**src/rtl/prog_loader_if.sv**
```systemverilog
// rtl/prog_loader_if.sv - stream input and RAM write port of the program loader
interface prog_loader_if #(
  parameter int DW = 8,
  parameter int AW = 4
);
  logic          in_valid;
  logic [DW-1:0] in_data;
  logic          in_ready;
  logic [AW-1:0] ram_addr;
  logic [DW-1:0] ram_data;
  logic          ram_we;

  modport master (
    output in_valid, in_data,
    input  in_ready, ram_addr, ram_data, ram_we
  );

  modport slave (
    input  in_valid, in_data,
    output in_ready, ram_addr, ram_data, ram_we
  );
endinterface

```
**src/rtl/prog_loader.sv**
```systemverilog
// rtl/prog_loader.sv - framed-stream program loader: writes payload to RAM, verifies checksum, releases CPU
module prog_loader #(
  parameter int DW        = 8,
  parameter int AW        = 4,
  parameter bit ZERO_FILL = 1'b0
) (
  input  logic          clk,
  input  logic          clr,
  input  logic          start,
  input  logic [AW-1:0] load_base,
  prog_loader_if.slave  bus,
  output logic          cpu_hold,
  output logic          done,
  output logic          error,
  output logic [AW:0]   word_count
);
  localparam int          DEPTH   = 1 << AW;
  localparam logic [AW:0] DEPTH_W = (AW+1)'(DEPTH);
  localparam logic [AW:0] ONE_W   = (AW+1)'(1);

  typedef enum logic [2:0] {
    S_IDLE, S_HDR, S_DATA, S_CSUM, S_FILL, S_DONE, S_ERR
  } state_e;

  state_e        state_q, state_d;
  logic          in_ready_q, in_ready_d;
  logic          ram_we_q, ram_we_d;
  logic [AW-1:0] ram_addr_q, ram_addr_d;
  logic [DW-1:0] ram_data_q, ram_data_d;
  logic          cpu_hold_q, cpu_hold_d;
  logic          done_q, done_d;
  logic          error_q, error_d;
  logic [AW:0]   word_count_q, word_count_d;
  logic [DW-1:0] csum_q, csum_d;
  logic [AW:0]   len_q, len_d;
  logic [AW-1:0] base_q, base_d;
  logic [AW:0]   fill_idx_q, fill_idx_d;

  logic accept, start_ok, len_bad, csum_ok, data_last, fill_last;
  int   hdr_len;

  assign accept    = bus.in_valid && in_ready_q;
  assign start_ok  = start && (state_q inside {S_IDLE, S_DONE, S_ERR});
  assign hdr_len   = int'(bus.in_data);
  assign len_bad   = (hdr_len == 0) || (hdr_len > DEPTH);
  assign csum_ok   = (bus.in_data == csum_q);
  assign data_last = ((word_count_q + ONE_W) == len_q);
  // Fill covers exactly the DEPTH-LEN locations outside the payload window.
  assign fill_last = ((fill_idx_q + ONE_W) == (DEPTH_W - len_q));

  always_ff @(posedge clk or negedge clr) begin
    if (!clr) begin
      state_q <= S_IDLE;
    end else begin
      state_q <= state_d;
    end
  end

  always_comb begin
    state_d = state_q;
    unique case (state_q)
      S_IDLE, S_DONE, S_ERR: begin
        if (start) state_d = S_HDR;
      end
      S_HDR: begin
        if (accept) state_d = len_bad ? S_ERR : S_DATA;
      end
      S_DATA: begin
        if (accept && data_last) state_d = S_CSUM;
      end
      S_CSUM: begin
        if (accept) begin
          if (!csum_ok) begin
            state_d = S_ERR;
          end else if (ZERO_FILL && (len_q != DEPTH_W)) begin
            state_d = S_FILL;
          end else begin
            state_d = S_DONE;
          end
        end
      end
      S_FILL: begin
        if (fill_last) state_d = S_DONE;
      end
      default: state_d = S_IDLE;
    endcase
  end

  // Status outputs are registered copies of the next state, so they line up with state_q.
  always_comb begin
    in_ready_d   = state_d inside {S_HDR, S_DATA, S_CSUM};
    cpu_hold_d   = (state_d != S_DONE);
    done_d       = (state_d == S_DONE);
    error_d      = (state_d == S_ERR);
    ram_we_d     = 1'b0;
    ram_addr_d   = ram_addr_q;
    ram_data_d   = ram_data_q;
    word_count_d = word_count_q;
    csum_d       = csum_q;
    len_d        = len_q;
    base_d       = base_q;
    fill_idx_d   = fill_idx_q;

    if (start_ok) begin
      base_d       = load_base;
      word_count_d = '0;
    end

    case (state_q)
      S_HDR: begin
        if (accept && !len_bad) begin
          len_d        = (AW+1)'(bus.in_data);
          csum_d       = '0;
          word_count_d = '0;
        end
      end
      S_DATA: begin
        if (accept) begin
          ram_we_d     = 1'b1;
          ram_addr_d   = base_q + word_count_q[AW-1:0];
          ram_data_d   = bus.in_data;
          word_count_d = word_count_q + ONE_W;
          csum_d       = csum_q + bus.in_data;
        end
      end
      S_CSUM: begin
        if (accept) fill_idx_d = '0;
      end
      S_FILL: begin
        ram_we_d   = 1'b1;
        ram_addr_d = base_q + len_q[AW-1:0] + fill_idx_q[AW-1:0];
        ram_data_d = '0;
        fill_idx_d = fill_idx_q + ONE_W;
      end
      default: ;
    endcase
  end

  always_ff @(posedge clk or negedge clr) begin
    if (!clr) begin
      in_ready_q   <= 1'b0;
      ram_we_q     <= 1'b0;
      ram_addr_q   <= '0;
      ram_data_q   <= '0;
      cpu_hold_q   <= 1'b1;
      done_q       <= 1'b0;
      error_q      <= 1'b0;
      word_count_q <= '0;
      csum_q       <= '0;
      len_q        <= '0;
      base_q       <= '0;
      fill_idx_q   <= '0;
    end else begin
      in_ready_q   <= in_ready_d;
      ram_we_q     <= ram_we_d;
      ram_addr_q   <= ram_addr_d;
      ram_data_q   <= ram_data_d;
      cpu_hold_q   <= cpu_hold_d;
      done_q       <= done_d;
      error_q      <= error_d;
      word_count_q <= word_count_d;
      csum_q       <= csum_d;
      len_q        <= len_d;
      base_q       <= base_d;
      fill_idx_q   <= fill_idx_d;
    end
  end

  assign bus.in_ready = in_ready_q;
  assign bus.ram_we   = ram_we_q;
  assign bus.ram_addr = ram_addr_q;
  assign bus.ram_data = ram_data_q;
  assign cpu_hold     = cpu_hold_q;
  assign done         = done_q;
  assign error        = error_q;
  assign word_count   = word_count_q;
endmodule

```
**src/flat_wrapper.sv**
```systemverilog
// flat-port wrapper written by rule: the top's interface ports become plain ports
module prog_loader_flat 
#(
  parameter int DW        = 8,
  parameter int AW        = 4,
  parameter bit ZERO_FILL = 1'b0
)
  (clk, clr, start, load_base, cpu_hold, done, error, word_count, bus_in_valid, bus_in_data, bus_in_ready, bus_ram_addr, bus_ram_data, bus_ram_we);
  prog_loader_if #(.DW(DW), .AW(AW)) bus_i ();
  input  logic clk;
  input  logic clr;
  input  logic start;
  input  logic [AW-1:0] load_base;
  output logic cpu_hold;
  output logic done;
  output logic error;
  output logic [AW:0] word_count;
  input wire logic [$bits(bus_i.in_valid)-1:0] bus_in_valid;
  input wire logic [$bits(bus_i.in_data)-1:0] bus_in_data;
  output wire logic [$bits(bus_i.in_ready)-1:0] bus_in_ready;
  output wire logic [$bits(bus_i.ram_addr)-1:0] bus_ram_addr;
  output wire logic [$bits(bus_i.ram_data)-1:0] bus_ram_data;
  output wire logic [$bits(bus_i.ram_we)-1:0] bus_ram_we;
  assign bus_i.in_valid = bus_in_valid;
  assign bus_i.in_data = bus_in_data;
  assign bus_in_ready = bus_i.in_ready;
  assign bus_ram_addr = bus_i.ram_addr;
  assign bus_ram_data = bus_i.ram_data;
  assign bus_ram_we = bus_i.ram_we;
  prog_loader #(.DW(DW), .AW(AW), .ZERO_FILL(ZERO_FILL)) u_core (.clk(clk), .clr(clr), .start(start), .load_base(load_base), .bus(bus_i), .cpu_hold(cpu_hold), .done(done), .error(error), .word_count(word_count));
endmodule
```
**config.mk**
```make
export PLATFORM = asap7
export DESIGN_NAME = prog_loader_flat
export DESIGN_NICKNAME = d
export VERILOG_FILES = /design/src/rtl/prog_loader_if.sv /design/src/rtl/prog_loader.sv /design/src/flat_wrapper.sv
export SDC_FILE = /design/constraint.sdc
export NUM_CORES = 1
export LEC_CHECK = 0
export BUFFER_PORTS_ARGS = -buffer_cell BUFx2_ASAP7_75t_R
export CAP_MARGIN = 0
export CORE_UTILIZATION = 40
export CORNER = WC
export CTS_CLUSTER_DIAMETER = 15
export CTS_CLUSTER_SIZE = 20
export DETAILED_ROUTE_END_ITERATION = 10
export PLACE_DENSITY_LB_ADDON = 0.08
export SYNTH_ARGS = -nofsm -noshare
export SYNTH_HDL_FRONTEND = slang
export SYNTH_SLANG_ARGS = --single-unit
export TNS_END_PERCENT = 10
```
**constraint.sdc**
```tcl
# times in ps, capacitances in fF
create_clock -name clk -period 914 [get_ports clk]
set_clock_uncertainty 15 [all_clocks]
set_input_delay 91.4 -clock clk [delete_from_list [all_inputs] [get_ports clk]]
set_output_delay 91.4 -clock clk [all_outputs]
set_load 1 [all_outputs]
```
==> results of run 1 <==
## final cells by class
class | instances | area [µm²] | share of cell area (%)
Clock buffer | 7 | 0.744 | 1.42
Inverter | 49 | 2.17 | 4.15
Multi-Input combinational cell | 208 | 24.2 | 46.1
Sequential cell | 47 | 17.8 | 34.0
Tap cell | 78 | 2.27 | 4.34
Tie cell | 47 | 2.06 | 3.93
Timing Repair Buffer | 43 | 3.13 | 5.99
## metal layers
| layer | vias to the layer above | track usage [%] | part of all wire, % |
|---|---|---|---|
| M7 | - | 0 | 0 |
| M6 | 0 | 0 | 0 |
| M5 | 0 | 2.00 | 3.1 |
| M4 | 31 | 1.96 | 7.8 |
| M3 | 135 | 13.0 | 47 |
| M2 | 1699 | 16.9 | 42 |
| M1 | 1155 | - | - |
## logic make-up (layout without fill, tap and decap cells)
| kind of cell | after synthesis | after routing | synth area share, % |
|---|---|---|---|
| compound gates | 83 | 83 | 19.8 |
| xor+xnor | 37 | 37 | 13.1 |
| fa+ha+maj | 11 | 11 | 4.62 |
| buf+inv | 65 | 99 | 7.57 |
| flops | 47 | 47 | 39.2 |
| other cells | 1 | 47 | 0.0962 |
| simple gates | 77 | 77 | 15.7 |
## per-stage QoR
stage | total power [W] | setup WS (ps)
global route | 0.000214 | 292
floorplan | 0.000165 | 371
global placement | 0.000180 | 320
finish | 0.000204 | 310
detailed placement | 0.000181 | 317
CTS | 0.000206 | 312
## placed cells by master, fill, tap and decap left out, types with 2 or more instances in the layout
cell	instances
XOR2x2_ASAP7_75t_R	6
AND2x2_ASAP7_75t_R	12
OA211x2_ASAP7_75t_R	3
AOI21x1_ASAP7_75t_R	4
FAx1_ASAP7_75t_R	9
OAI21x1_ASAP7_75t_R	11
TIEHIx1_ASAP7_75t_R	47
DFFASRHQNx1_ASAP7_75t_R	47
XNOR2x2_ASAP7_75t_R	30
OR3x1_ASAP7_75t_R	12
NOR2x1_ASAP7_75t_R	3
OR4x1_ASAP7_75t_R	6
MAJx2_ASAP7_75t_R	2
OA21x2_ASAP7_75t_R	25
AOI22x1_ASAP7_75t_R	2
AO32x1_ASAP7_75t_R	2
AO21x1_ASAP7_75t_R	29
AO31x2_ASAP7_75t_R	2
INVx2_ASAP7_75t_R	2
OR2x2_ASAP7_75t_R	8
NAND2x1_ASAP7_75t_R	12
INVx1_ASAP7_75t_R	47
AND3x1_ASAP7_75t_R	15
OR5x1_ASAP7_75t_R	7
BUFx2_ASAP7_75t_R	48
## final timing paths
check	endpoint	slack [ps]	start
setup / recovery	u_core.csum_q[4]	310	u_core.state_q[0]
hold / removal	u_core.base_q[3]	13	load_base[3]
setup reg to reg	u_core.csum_q[4]	310	u_core.state_q[0]
hold reg to reg	u_core.word_count[4]	76	u_core.word_count[4]
max in group asynchronous	u_core.bus.ram_addr[1]	684	clr
min in group asynchronous	u_core.bus.ram_data[7]	24	clr
## sequential cells by signal, indices dropped and copies added (netlist names)
signal / count
u_core.cpu_hold: 1
u_core.csum_q: 8
u_core.bus.ram_we: 1
u_core.error: 1
u_core.done: 1
u_core.len_q: 5
u_core.bus.ram_addr: 4
u_core.fill_idx_q: 5
u_core.bus.in_ready: 1
u_core.state_q: 3
u_core.word_count: 5
u_core.base_q: 4
u_core.bus.ram_data: 8
## power groups by stage
stage                     clock network (W)  logic [W]  registers [W]
final                             0.0000256   0.000106      0.0000732
after global routing              0.0000280   0.000112      0.0000746
after CTS                         0.0000266   0.000106      0.0000734
after detailed placement                  0   0.000106      0.0000747
after global placement                    0   0.000106      0.0000746
after floorplan                           0  0.0000933      0.0000717
==> summary.md, run 1 <==
| Metric | Value |
|---|---|
| Largest area contributor in the synthesized netlist | `DFFASRHQNx1_ASAP7_75t_R` |
| P per Cell Area | `3910 mW/mm²` |
| Number of buffers added by the clock tree synthesis step | `5` |
| P&R area growth vs syn | `15.2%` |
| Maximum VDD drop | `a little under 2 mV` |
| Synth Cell Area | `~45 µm²` |
| Ys async rst share | `100%` |
| Syn Area/Cell | `0.142 µm²` |
| Amount of wire on M4 after detailed routing | `between 60 and 70 µm` |
| Largest net degree at the start of global routing | `28` |
| Layout filler cell count | `slightly above 600` |
| DRC violations left | `0` |
| Fraction of synthesized cell area taken by the top area cell type | `between 30% and 40%` |
| Internal portion of total power | `~0.00013 W` |
| Number of cells on the critical path | `6` |
| Final #Nets | `426` |
| Hold_buf cts | `1` |
| Cell area after layout | `around 52 µm²` |
| Max-slew headroom | `35.2%` |
| Min-Delay Path Depth | `2` |
| Sequential-to-total area share from yosys stat | `between 30% and 40%` |
| Switching share of power | `a little over a third` |
| Total of max-cap violations | `0` |
| Number of inserted diodes | `0` |
| Vertical die dimension | `~13 µm` |
| Largest fanout of any net on the critical path | `19` |
| Clock-pin slew reported for the worst setup and hold paths after clock tree synthesis | `roughly 63 ps` |
| Category of the worst setup path launch point | `flip-flop` |
| Count of final max-slew check failures | `0` |
| Cell area after placement | `between 50 and 60 µm²` |
| Standard-cell rows | `39` |
| Detailed-routing iteration count for the pre-antenna-repair pass | `2` |
| Starting utilization of the core area | `about 41%` |
| Starting DRC count in detailed routing | `62` |
| Cell family with the largest share of critical-path delay | `simple AND/OR/NAND/NOR gates` |
| Maximum level of the CTS H-tree | `2` |
| Maximum clock frequency | `around 1.7 GHz` |
| Static Leak | `roughly 490 nW` |
| Root Buffer | `BUFx2_ASAP7_75t_R` |
| Longest individual stage delay on the worst path | `149 ps` |
| Number of routed nets with antenna violations | `0` |
| Cell Chain, Critical Path | `INVx1 > OR5x1 > BUFx2 > AND2x2 > OR5x1 > OAI21x1` |
| Post-synthesis sequential element count | `47` |
| Global-route usage over all layers | `under 10%` |
| Total core area | `around 110 µm²` |
| Sum of M3 wire segment lengths after detailed routing | `between 400 and 500 µm` |
| Die Footprint | `around 160 µm²` |
| Arrival time at the worst endpoint | `about 650 ps` |
| Commonest cells in the synthesized netlist | `47 x DFFASRHQNx1_ASAP7_75t_R, 47 x INVx1_ASAP7_75t_R, 30 x XNOR2x2_ASAP7_75t_R, 29 x AO21x1_ASAP7_75t_R, 25 x OA21x2_ASAP7_75t_R` |
| First-pass GRT wire length | `between 1000 and 1500 µm` |
| Measured slew at the worst slew-check pin | `a little over 200 ps` |
| Most used flip-flop cell after synthesis | `DFFASRHQNx1_ASAP7_75t_R` |
| Proportion of layout cells with a drive suffix above 1 | `35.2%` |
| Share of the clock period used by the worst path | `66.1%` |
| Grt total ovfl | `0` |
| Number of cells in the finished layout apart from fillers | `around 480` |
| Boundary pin count | `38` |
| Detailed-route vias per instance | `between 6 and 7` |
| M2 routed wirelength after detailed routing | `364 µm` |
| Setup-violating endpoint count in the final report | `0` |
| Power dissipated by switching net loads | `between 0.00007 and 0.00008 W` |
| Share of total power in combinational logic | `51.7%` |
| Run status | `complete, no violations` |
| Number of buffers inserted by port buffering | `37` |
| Total number of yosys warnings | `1` |
| Final hold violations | `0` |
| DR WL/cell | `approximately 1.8 µm` |
| Post-synthesis instance total | `about 320` |
| Kind of critical path | `reg2reg` |
| WP data required | `between 900 and 1000 ps` |
| Count of instances resized after the clock tree is built | `0` |
| Final sum of negative setup slack | `0 ps` |
| Hold WC Path Type | `in2reg` |
| Vias in the first global route | `roughly 2800` |
| TritonCTS clock tree | `built` |
| Number of cells traversed by the worst register-to-register path | `6` |
| Layout Utilization | `a little under half` |
| Placed cell count | `469` |
| Buffer levels on the longest clock path | `2` |
| Slowest stage cell on the critical path | `DFFASRHQNx1_ASAP7_75t_R` |
| Total setup buffers inserted after CTS | `0` |
| Post-route worst hold slack | `between 10 and 15 ps` |
| Distinct cells, synth | `35` |
| Final Routed Wirelength | `just under 900 µm` |
| Time the worst path needs with I/O delays and setup | `between 600 and 700 ps` |
| CP bufs+invs | `2` |
| Placer Congestion | `between 0.5 and 0.6` |
| Clock share of power | `between 10% and 20%` |
| Clk Latency, worst-skew pair | `86 ps` |
| Width of the chip | `around 13 µm` |
| CP Capture Type | `flip-flop` |
| Sinks on the clock net | `47` |
| Top area cells in the synthesized netlist | `DFFASRHQNx1_ASAP7_75t_R 39%, XNOR2x2_ASAP7_75t_R 11%, OA21x2_ASAP7_75t_R 5.6%, AO21x1_ASAP7_75t_R 5.6%, INVx1_ASAP7_75t_R 4.5%` |
| Relative contribution of sequential cells to total power | `35.8%` |
| Total number of vias | `a little over 3000` |
| Setup repair after global routing missed its margin | `no` |
| Post-detailed-placement half-perimeter wirelength | `approximately 680 µm` |
| Most used cell, CP | `OR5x1_ASAP7_75t_R` |
Note: power is estimated with default switching activity, not from simulation.
==> run 2, diff against run 1 <==
ABC_AREA = 1   (was not set)
clock period = 490 ps   (was 914 ps; I/O delays follow)
==> summary.md, run 2 <==
| Metric | Value |
|---|---|
| Area of the multi-input gates | `23.1 µm² (-4.3%)` |
| Largest net degree at the start of global routing | `25 (-11%)` |
| Sum of M3 wire segment lengths after detailed routing | `452 µm (+8.7%)` |
| Commonest non-fill, non-tap cells in the layout | `105 x BUFx2_ASAP7_75t_R, 52 x INVx1_ASAP7_75t_R, 47 x DFFASRHQNx1_ASAP7_75t_R, 47 x TIEHIx1_ASAP7_75t_R` |
| Width of the chip | `12.6 µm (-0.19%)` |
| Global-route usage over all layers | `7.06% (+0.19 points)` |
| Vertical die dimension | `12.6 µm (-0.19%)` |
| Vias in the first global route | `2980 (+5.5%)` |
| Count of final max-slew check failures | `0 (unchanged)` |
| Boundary pin count | `38 (unchanged)` |
| Grt total ovfl | `0 (unchanged)` |
| Maximum level of the CTS H-tree | `2 (unchanged)` |
| Internal reg-to-reg setup slack | `-55 ps (-365 ps)` |
| CP Capture Type | `flip-flop` |
| Number of inserted diodes | `0 (unchanged)` |
| Final #Nets | `484 (+14%)` |
| Post-detailed-placement half-perimeter wirelength | `715 µm (+5.9%)` |
| Largest fanout of any net on the critical path | `2 (-17)` |
| Layout filler cell count | `637 (+3.4%)` |
| Amount of wire on M4 after detailed routing | `53 µm (-22%)` |
| Starting DRC count in detailed routing | `73 (+18%)` |
| Standard-cell rows | `39 (unchanged)` |
| Distinct cells, synth | `33 (-5.7%)` |
| Clock-pin slew reported for the worst setup and hold paths after clock tree synthesis | `65 ps (+3 ps)` |
| Most frequent standard cell in the layout excluding fill and tap cells | `BUFx2_ASAP7_75t_R` |
| Placer Congestion | `0.542 (-2.7%)` |
| Post-synthesis sequential element count | `47 (unchanged)` |
| Syn Area/Cell | `0.142 µm² (+0.49%)` |
| Kind of critical path | `reg2reg` |
| Root Buffer | `BUFx2_ASAP7_75t_R` |
| Setup slack after placement | `-53.6 ps (-370 ps)` |
| Fraction of synthesized cell area taken by the top area cell type | `39.4% (+0.18 points)` |
| Total of max-cap violations | `0 (unchanged)` |
| DRC violations left | `0 (unchanged)` |
| Max-slew headroom | `51.4% (+16 points)` |
| Final hold violations | `0 (unchanged)` |
| Number of buffers inserted by port buffering | `37 (unchanged)` |
| DR WL/cell | `1.64 µm (-11%)` |
| Total number of vias | `3131 (+3.7%)` |
| First-pass GRT wire length | `1450 µm (+2.3%)` |
| P per Cell Area | `10100 mW/mm² (+160%)` |
| Setup-violating endpoint count in the final report | `3 (+3)` |
| Maximum clock frequency | `1.84 GHz (+11%)` |
| Detailed-route vias per instance | `5.82 (-7.7%)` |
| Final Routed Wirelength | `881 µm (+0.46%)` |
| Share of the clock period used by the worst path | `111% (+45 points)` |
| Final Worst Setup Slack | `-54.9 ps (-365 ps)` |
| Post-synthesis instance total | `318 (-0.93%)` |
| Cell area after layout | `56.8 µm² (+8.6%)` |
| Number of cells in the finished layout apart from fillers | `538 (+12%)` |
| TritonCTS clock tree | `built` |
| Number of buffers added by the clock tree synthesis step | `5 (unchanged)` |
| P&R area growth vs syn | `25.6%` |
| Placed cell count | `509 (+8.5%)` |
| Proportion of layout cells with a drive suffix above 1 | `41.3% (+6.1 points)` |
| M2 routed wirelength after detailed routing | `358 µm (-1.6%)` |
| Category of the worst setup path launch point | `flip-flop` |
| Clk Latency, worst-skew pair | `86 ps (about the same)` |
| WP data required | `529 ps (-434 ps)` |
| Hold WC Path Type | `in2reg` |
| Maximum VDD drop | `3.53 mV (+80%)` |
| Arrival time at the worst endpoint | `584 ps (-69 ps)` |
| Ys async rst share | `100% (unchanged)` |
| Largest area contributor in the synthesized netlist | `DFFASRHQNx1_ASAP7_75t_R` |
| Run status | `finished, violations left` |
| Cell area after placement | `54.5 µm² (+6.0%)` |
| Most common cell in the synthesized netlist | `INVx1_ASAP7_75t_R` |
| Sequential-to-total area share from yosys stat | `39.4% (+0.18 points)` |
| Sinks on the clock net | `47 (unchanged)` |
| Setup repair after global routing missed its margin | `yes` |
| Number of routed nets with antenna violations | `0 (unchanged)` |
| Total number of yosys warnings | `1 (unchanged)` |
| Detailed-routing iteration count for the pre-antenna-repair pass | `2 (unchanged)` |
| Die Footprint | `160 µm² (-0.38%)` |
| Post-route worst hold slack | `6.36 ps (-7.10 ps)` |
| Starting utilization of the core area | `40.6% (-0.18 points)` |
| Static Leak | `555 nW (+13%)` |
| Buffer levels on the longest clock path | `2 (unchanged)` |
| Most used flip-flop cell after synthesis | `DFFASRHQNx1_ASAP7_75t_R` |
| Top area cells in the synthesized netlist | `DFFASRHQNx1_ASAP7_75t_R 39%, XOR2x2_ASAP7_75t_R 8.5%, INVx1_ASAP7_75t_R 5.2%, NOR2x1_ASAP7_75t_R 4.6%, XNOR2x2_ASAP7_75t_R 4.3%` |
| Synth Cell Area | `45.3 µm² (-0.45%)` |
| Time the worst path needs with I/O delays and setup | `545 ps (-58.9 ps)` |
| Total area of sequential cells | `17.8 µm² (unchanged)` |
| Total core area | `111 µm² (unchanged)` |
| Violated checks | `setup timing` |
| Commonest cells in the synthesized netlist | `54 x INVx1_ASAP7_75t_R, 47 x DFFASRHQNx1_ASAP7_75t_R, 24 x NOR2x1_ASAP7_75t_R, 24 x XOR2x2_ASAP7_75t_R, 19 x NAND2x1_ASAP7_75t_R` |
| Measured slew at the worst slew-check pin | `156 ps (-51.8 ps)` |
| Layout Utilization | `51.0% (+4.0 points)` |
[run 2: stage by stage]
stage	power [W]	setup TNS [ps]
after CTS	0.000579	-134
after floorplan	0.000459	-210
after detailed placement	0.000528	-119
final	0.000575	-127
after global placement	0.000526	-91.6
after global routing	0.000603	-193
[run 2: layer usage]
metal  vias to the layer above  global-route usage, %  part of all wire, %
M7                           -                      0                    0
M6                           0                      0                    0
M5                           0                   1.53                  1.9
M4                          24                   2.02                  6.0
M3                         107                   14.7                   51
M2                        1792                   16.1                   41
M1                        1208                      -                    -
[run 2: cells by family (layout without fill, tap and decap cells)]
group / after synthesis / count (layout) / share of synthesized area [%]
DFF: 47 / 47 / 39.4
other: 1 / 47 / 0.0966
adders and majority gates: 10 / 10 / 4.35
xor gates and xnor gates: 36 / 36 / 12.8
buffers and inverters: 80 / 176 / 9.47
AOI/OAI and AO/OA: 65 / 65 / 16.1
and+or+nand+nor: 79 / 79 / 17.9
[run 2: critical path, stage by stage (launching register included)]
cell,delay (ps)
DFFASRHQNx1_ASAP7_75t_R,104
XNOR2x2_ASAP7_75t_R,63
INVx2_ASAP7_75t_R,14
NOR2x1_ASAP7_75t_R,15
AOI21x1_ASAP7_75t_R,26
NOR2x1_ASAP7_75t_R,23
AO21x1_ASAP7_75t_R,34
AO21x1_ASAP7_75t_R,38
FAx1_ASAP7_75t_R,33
INVx1_ASAP7_75t_R,27
FAx1_ASAP7_75t_R,37
XNOR2x2_ASAP7_75t_R,64
OAI22x1_ASAP7_75t_R,19
[run 2: report_power, final]
group / total [W] / leakage [nW] / switching (W) / internal (W)
combinational: 0.000365 / 438 / 0.000178 / 0.000187
clock: 0.0000487 / 12.3 / 0.0000282 / 0.0000205
sequential: 0.000161 / 104 / 0.0000279 / 0.000133
total: 0.000575 / 555 / 0.000234 / 0.000341
[run 2: final timing paths]
path	from	to	cells after the start
worst min-delay path	bus_in_data[0]	u_core.bus.ram_data[0]	3
min in group asynchronous	clr	u_core.cpu_hold	5
worst max register to register	u_core.csum_q[1]	u_core.csum_q[7]	12
worst max-delay path	u_core.csum_q[1]	u_core.csum_q[7]	12
max in group asynchronous	clr	u_core.csum_q[4]	5
worst min register to register	u_core.word_count[4]	u_core.word_count[4]	1
[run 2: cell type report]
class | count | area share [%]
Tap cell | 78 | 4.00
Tie cell | 47 | 3.62
Sequential cell | 47 | 31.3
Timing Repair Buffer | 103 | 13.5
Inverter | 65 | 5.54
Multi-Input combinational cell | 190 | 40.7
Clock buffer | 8 | 1.38
[run 2: repair_timing]
| action | 4_1_cts | 5_1_grt |
|---|---|---|
| hold buffers | 18 | 3 |
| endpoints found under the hold margin | 34 | 3 |
| setup buffers | 0 | 0 |
| gates resized for setup | 3 | 0 |
| pin swaps | 1 | 0 |
| setup endpoints to repair | 3 | 3 |
==> run 3, diff against run 2 <==
SETUP_SLACK_MARGIN = 10.0   (was not set)
==> summary.md, run 3 (synthesized netlist as in run 2, its figures left out) <==
| Metric | Value |
|---|---|
| Run status | `finished, violations left` |
| Violated checks | `setup timing` |
| Arrival time at the worst endpoint | `584 ps (about the same)` |
| Relative contribution of sequential cells to total power | `28.0% (about the same)` |
| Total power of the final layout | `0.000576 W (about the same)` |
| Clock share of power | `8.5% (about the same)` |
| Post-detailed-placement half-perimeter wirelength | `715 µm (unchanged)` |
| Final hold violations | `0 (unchanged)` |
| Die Footprint | `160 µm² (unchanged)` |
| Category of the worst setup path launch point | `flip-flop` |
| Clk Latency, worst-skew pair | `86 ps (about the same)` |
| P per Cell Area | `10100 mW/mm² (about the same)` |
| Critical path capture point | `u_core.csum_q[7]` |
| Setup-violating endpoint count in the final report | `3 (unchanged)` |
| Kind of critical path | `reg2reg` |
| Static Leak | `556 nW (+0.26%)` |
| Clock-pin slew reported for the worst setup and hold paths after clock tree synthesis | `65 ps (about the same)` |
| Grt total ovfl | `0 (unchanged)` |
| Maximum level of the CTS H-tree | `2 (unchanged)` |
| Internal reg-to-reg setup slack | `-55 ps (about the same)` |
| Share of the clock period used by the worst path | `111% (+0.11 points)` |
| Root Buffer | `BUFx2_ASAP7_75t_R` |
| Sinks on the clock net | `47 (unchanged)` |
| TritonCTS clock tree | `built` |
| Share of total power in combinational logic | `63.6% (about the same)` |
| Final Routed Wirelength | `880 µm (-0.11%)` |
| Startpoint of the worst-slack reg-to-reg timing path | `u_core.csum_q[1]` |
| M3 routing resource usage after global routing | `14.7% (unchanged)` |
| P&R area growth vs syn | `25.7% (about the same)` |
| Number of buffers added by the clock tree synthesis step | `5 (unchanged)` |
| Count of final max-slew check failures | `0 (unchanged)` |
| First-pass GRT wire length | `1450 µm (unchanged)` |
| M4 demand-to-capacity share in global routing | `2.02% (unchanged)` |
| Cell Chain, Critical Path | `XNOR2x2 > INVx2 > NOR2x1 > AOI21x1 > NOR2x1 > AO21x1 > AO21x1 > FAx1 > INVx1 > FAx1 > XNOR2x2 > OAI22x1` |
| Most frequent standard cell in the layout excluding fill and tap cells | `BUFx2_ASAP7_75t_R` |
| Number of routed nets with antenna violations | `0 (unchanged)` |
| Proportion of layout cells with a drive suffix above 1 | `41.3% (unchanged)` |
| Maximum clock frequency | `1.83 GHz (-0.10%)` |
| Largest fanout of any net on the critical path | `2 (unchanged)` |
| Setup repair after global routing missed its margin | `yes` |
| Total number of vias | `3128 (-0.096%)` |
| Final #Nets | `484 (unchanged)` |
| DRC violations left | `0 (unchanged)` |
| Worst flop-to-flop path endpoint | `u_core.csum_q[7]` |
| Width of the chip | `12.6 µm (unchanged)` |
| Detailed-routing iteration count for the pre-antenna-repair pass | `2 (unchanged)` |
| Hold WC Path Type | `in2reg` |
| Detailed-route vias per instance | `5.81 (about the same)` |
| Number of buffers inserted by port buffering | `37 (unchanged)` |
| Standard-cell rows | `39 (unchanged)` |
| GRT busiest layer | `M2` |
| Global-route usage over all layers | `7.06% (unchanged)` |
| Longest individual stage delay on the worst path | `104 ps (about the same)` |
| Total of max-cap violations | `0 (unchanged)` |
| Total core area | `111 µm² (unchanged)` |
| Cell area after layout | `56.9 µm² (about the same)` |
| Measured slew at the worst slew-check pin | `155 ps (-0.350 ps)` |
| WP data required | `529 ps (about the same)` |
| Starting utilization of the core area | `40.6% (unchanged)` |
| Start point of the critical path | `u_core.csum_q[1]` |
| Starting DRC count in detailed routing | `82 (+12%)` |
| Largest net degree at the start of global routing | `25 (unchanged)` |
| Internal portion of total power | `0.000341 W (+0.14%)` |
| Maximum VDD drop | `3.53 mV (+0.11%)` |
| Cell area after placement | `54.5 µm² (unchanged)` |
| M2 usage | `16.1% (unchanged)` |
| Number of inserted diodes | `0 (unchanged)` |
| Switching share of power | `40.7% (about the same)` |
| Power dissipated by switching net loads | `0.000234 W (about the same)` |
| Vertical die dimension | `12.6 µm (unchanged)` |
| DR WL/cell | `1.64 µm (-0.11%)` |
| Placer Congestion | `0.542 (unchanged)` |
| Vias in the first global route | `2980 (unchanged)` |
| Buffer levels on the longest clock path | `2 (unchanged)` |
| Slowest stage cell on the critical path | `DFFASRHQNx1_ASAP7_75t_R` |
| Max-slew headroom | `51.5% (+0.11 points)` |
| Boundary pin count | `38 (unchanged)` |
| Commonest non-fill, non-tap cells in the layout | `103 x BUFx2_ASAP7_75t_R, 52 x INVx1_ASAP7_75t_R, 47 x DFFASRHQNx1_ASAP7_75t_R, 47 x TIEHIx1_ASAP7_75t_R` |
| Time the worst path needs with I/O delays and setup | `545 ps (+0.561 ps)` |
| Number of cells traversed by the worst register-to-register path | `12 (unchanged)` |
| Final Worst Setup Slack | `-55.5 ps (-0.561 ps)` |
| CP Capture Type | `flip-flop` |
==> run 3: power groups by stage <==
stage	Combinational (W)	Clock, W	Sequential, W
after floorplan	0.000293	0	0.000166
after global placement	0.000362	0	0.000164
after detailed placement	0.000364	0	0.000164
after CTS	0.000367	0.0000502	0.000162
after global routing	0.000387	0.0000525	0.000164
final	0.000366	0.0000487	0.000161
==> run 3: critical path: cells and delay by family (launching register included) <==
| kind | cells | cell delay (ps) |
|---|---|---|
| AOI/OAI and AO/OA | 4 | 118 |
| xor gates and xnor gates | 2 | 128 |
| adders and majority gates | 2 | 69 |
| buffers and inverters | 2 | 41 |
| DFF | 1 | 104 |
| and+or+nand+nor | 2 | 39 |
==> run 3: final cells by class <==
class | instances | area, µm²
Tap cell | 78 | 2.27
Sequential cell | 47 | 17.8
Clock buffer | 8 | 0.787
Fill cell | 635 | 54.6
Timing Repair Buffer | 103 | 7.68
Tie cell | 47 | 2.06
Multi-Input combinational cell | 190 | 23.1
Inverter | 65 | 3.15
==> run 3: stage by stage <==
stage | utilization, % | instances | hold slack [ps] | setup WS [ps] | TNS (ps)
after floorplan | - | 364 | -8.84 | -84.3 | -210
after global placement | 48.9 | 509 | 66.4 | -42.2 | -91.6
after detailed placement | 48.9 | 509 | 67.8 | -53.6 | -119
after global routing | 51.0 | 538 | 0.325 | -74.4 | -194
final | 51.0 | 538 | 7.01 | -55.5 | -128
after CTS | 50.8 | 535 | 1.00 | -58.3 | -134
==> run 3: routing by layer <==
| layer | vias to the layer above | wire length [µm] |
|---|---|---|
| M7 | - | 0 |
| M6 | 0 | 0 |
| M5 | 0 | 17 |
| M2 | 1786 | 355 |
| M1 | 1208 | - |
| M4 | 24 | 56 |
| M3 | 110 | 452 |
==> run 3: what timing repair did <==
item / in CTS / in global routing
hold endpoints to repair: 34 / 3
setup endpoints to repair: 3 / 7
hold buffers: 18 / 3
setup buffers: 0 / 0
pin swaps: 1 / 2
cloned: 0 / 0
resized for setup: 3 / 2
==> run 3: worst min path at each step <==
stage,start,endpoint,slack [ps],cells after the start
2_1_floorplan,clr,u_core.cpu_hold,-9,0
3_3_place_gp,u_core.word_count[4],u_core.word_count[4],66,1
3_5_place_dp,u_core.word_count[4],u_core.word_count[4],68,1
4_1_cts,bus_in_data[1],u_core.bus.ram_data[1],1,3
5_1_grt,bus_in_data[0],u_core.bus.ram_data[0],0.3,3
6_report,bus_in_data[0],u_core.bus.ram_data[0],7,3
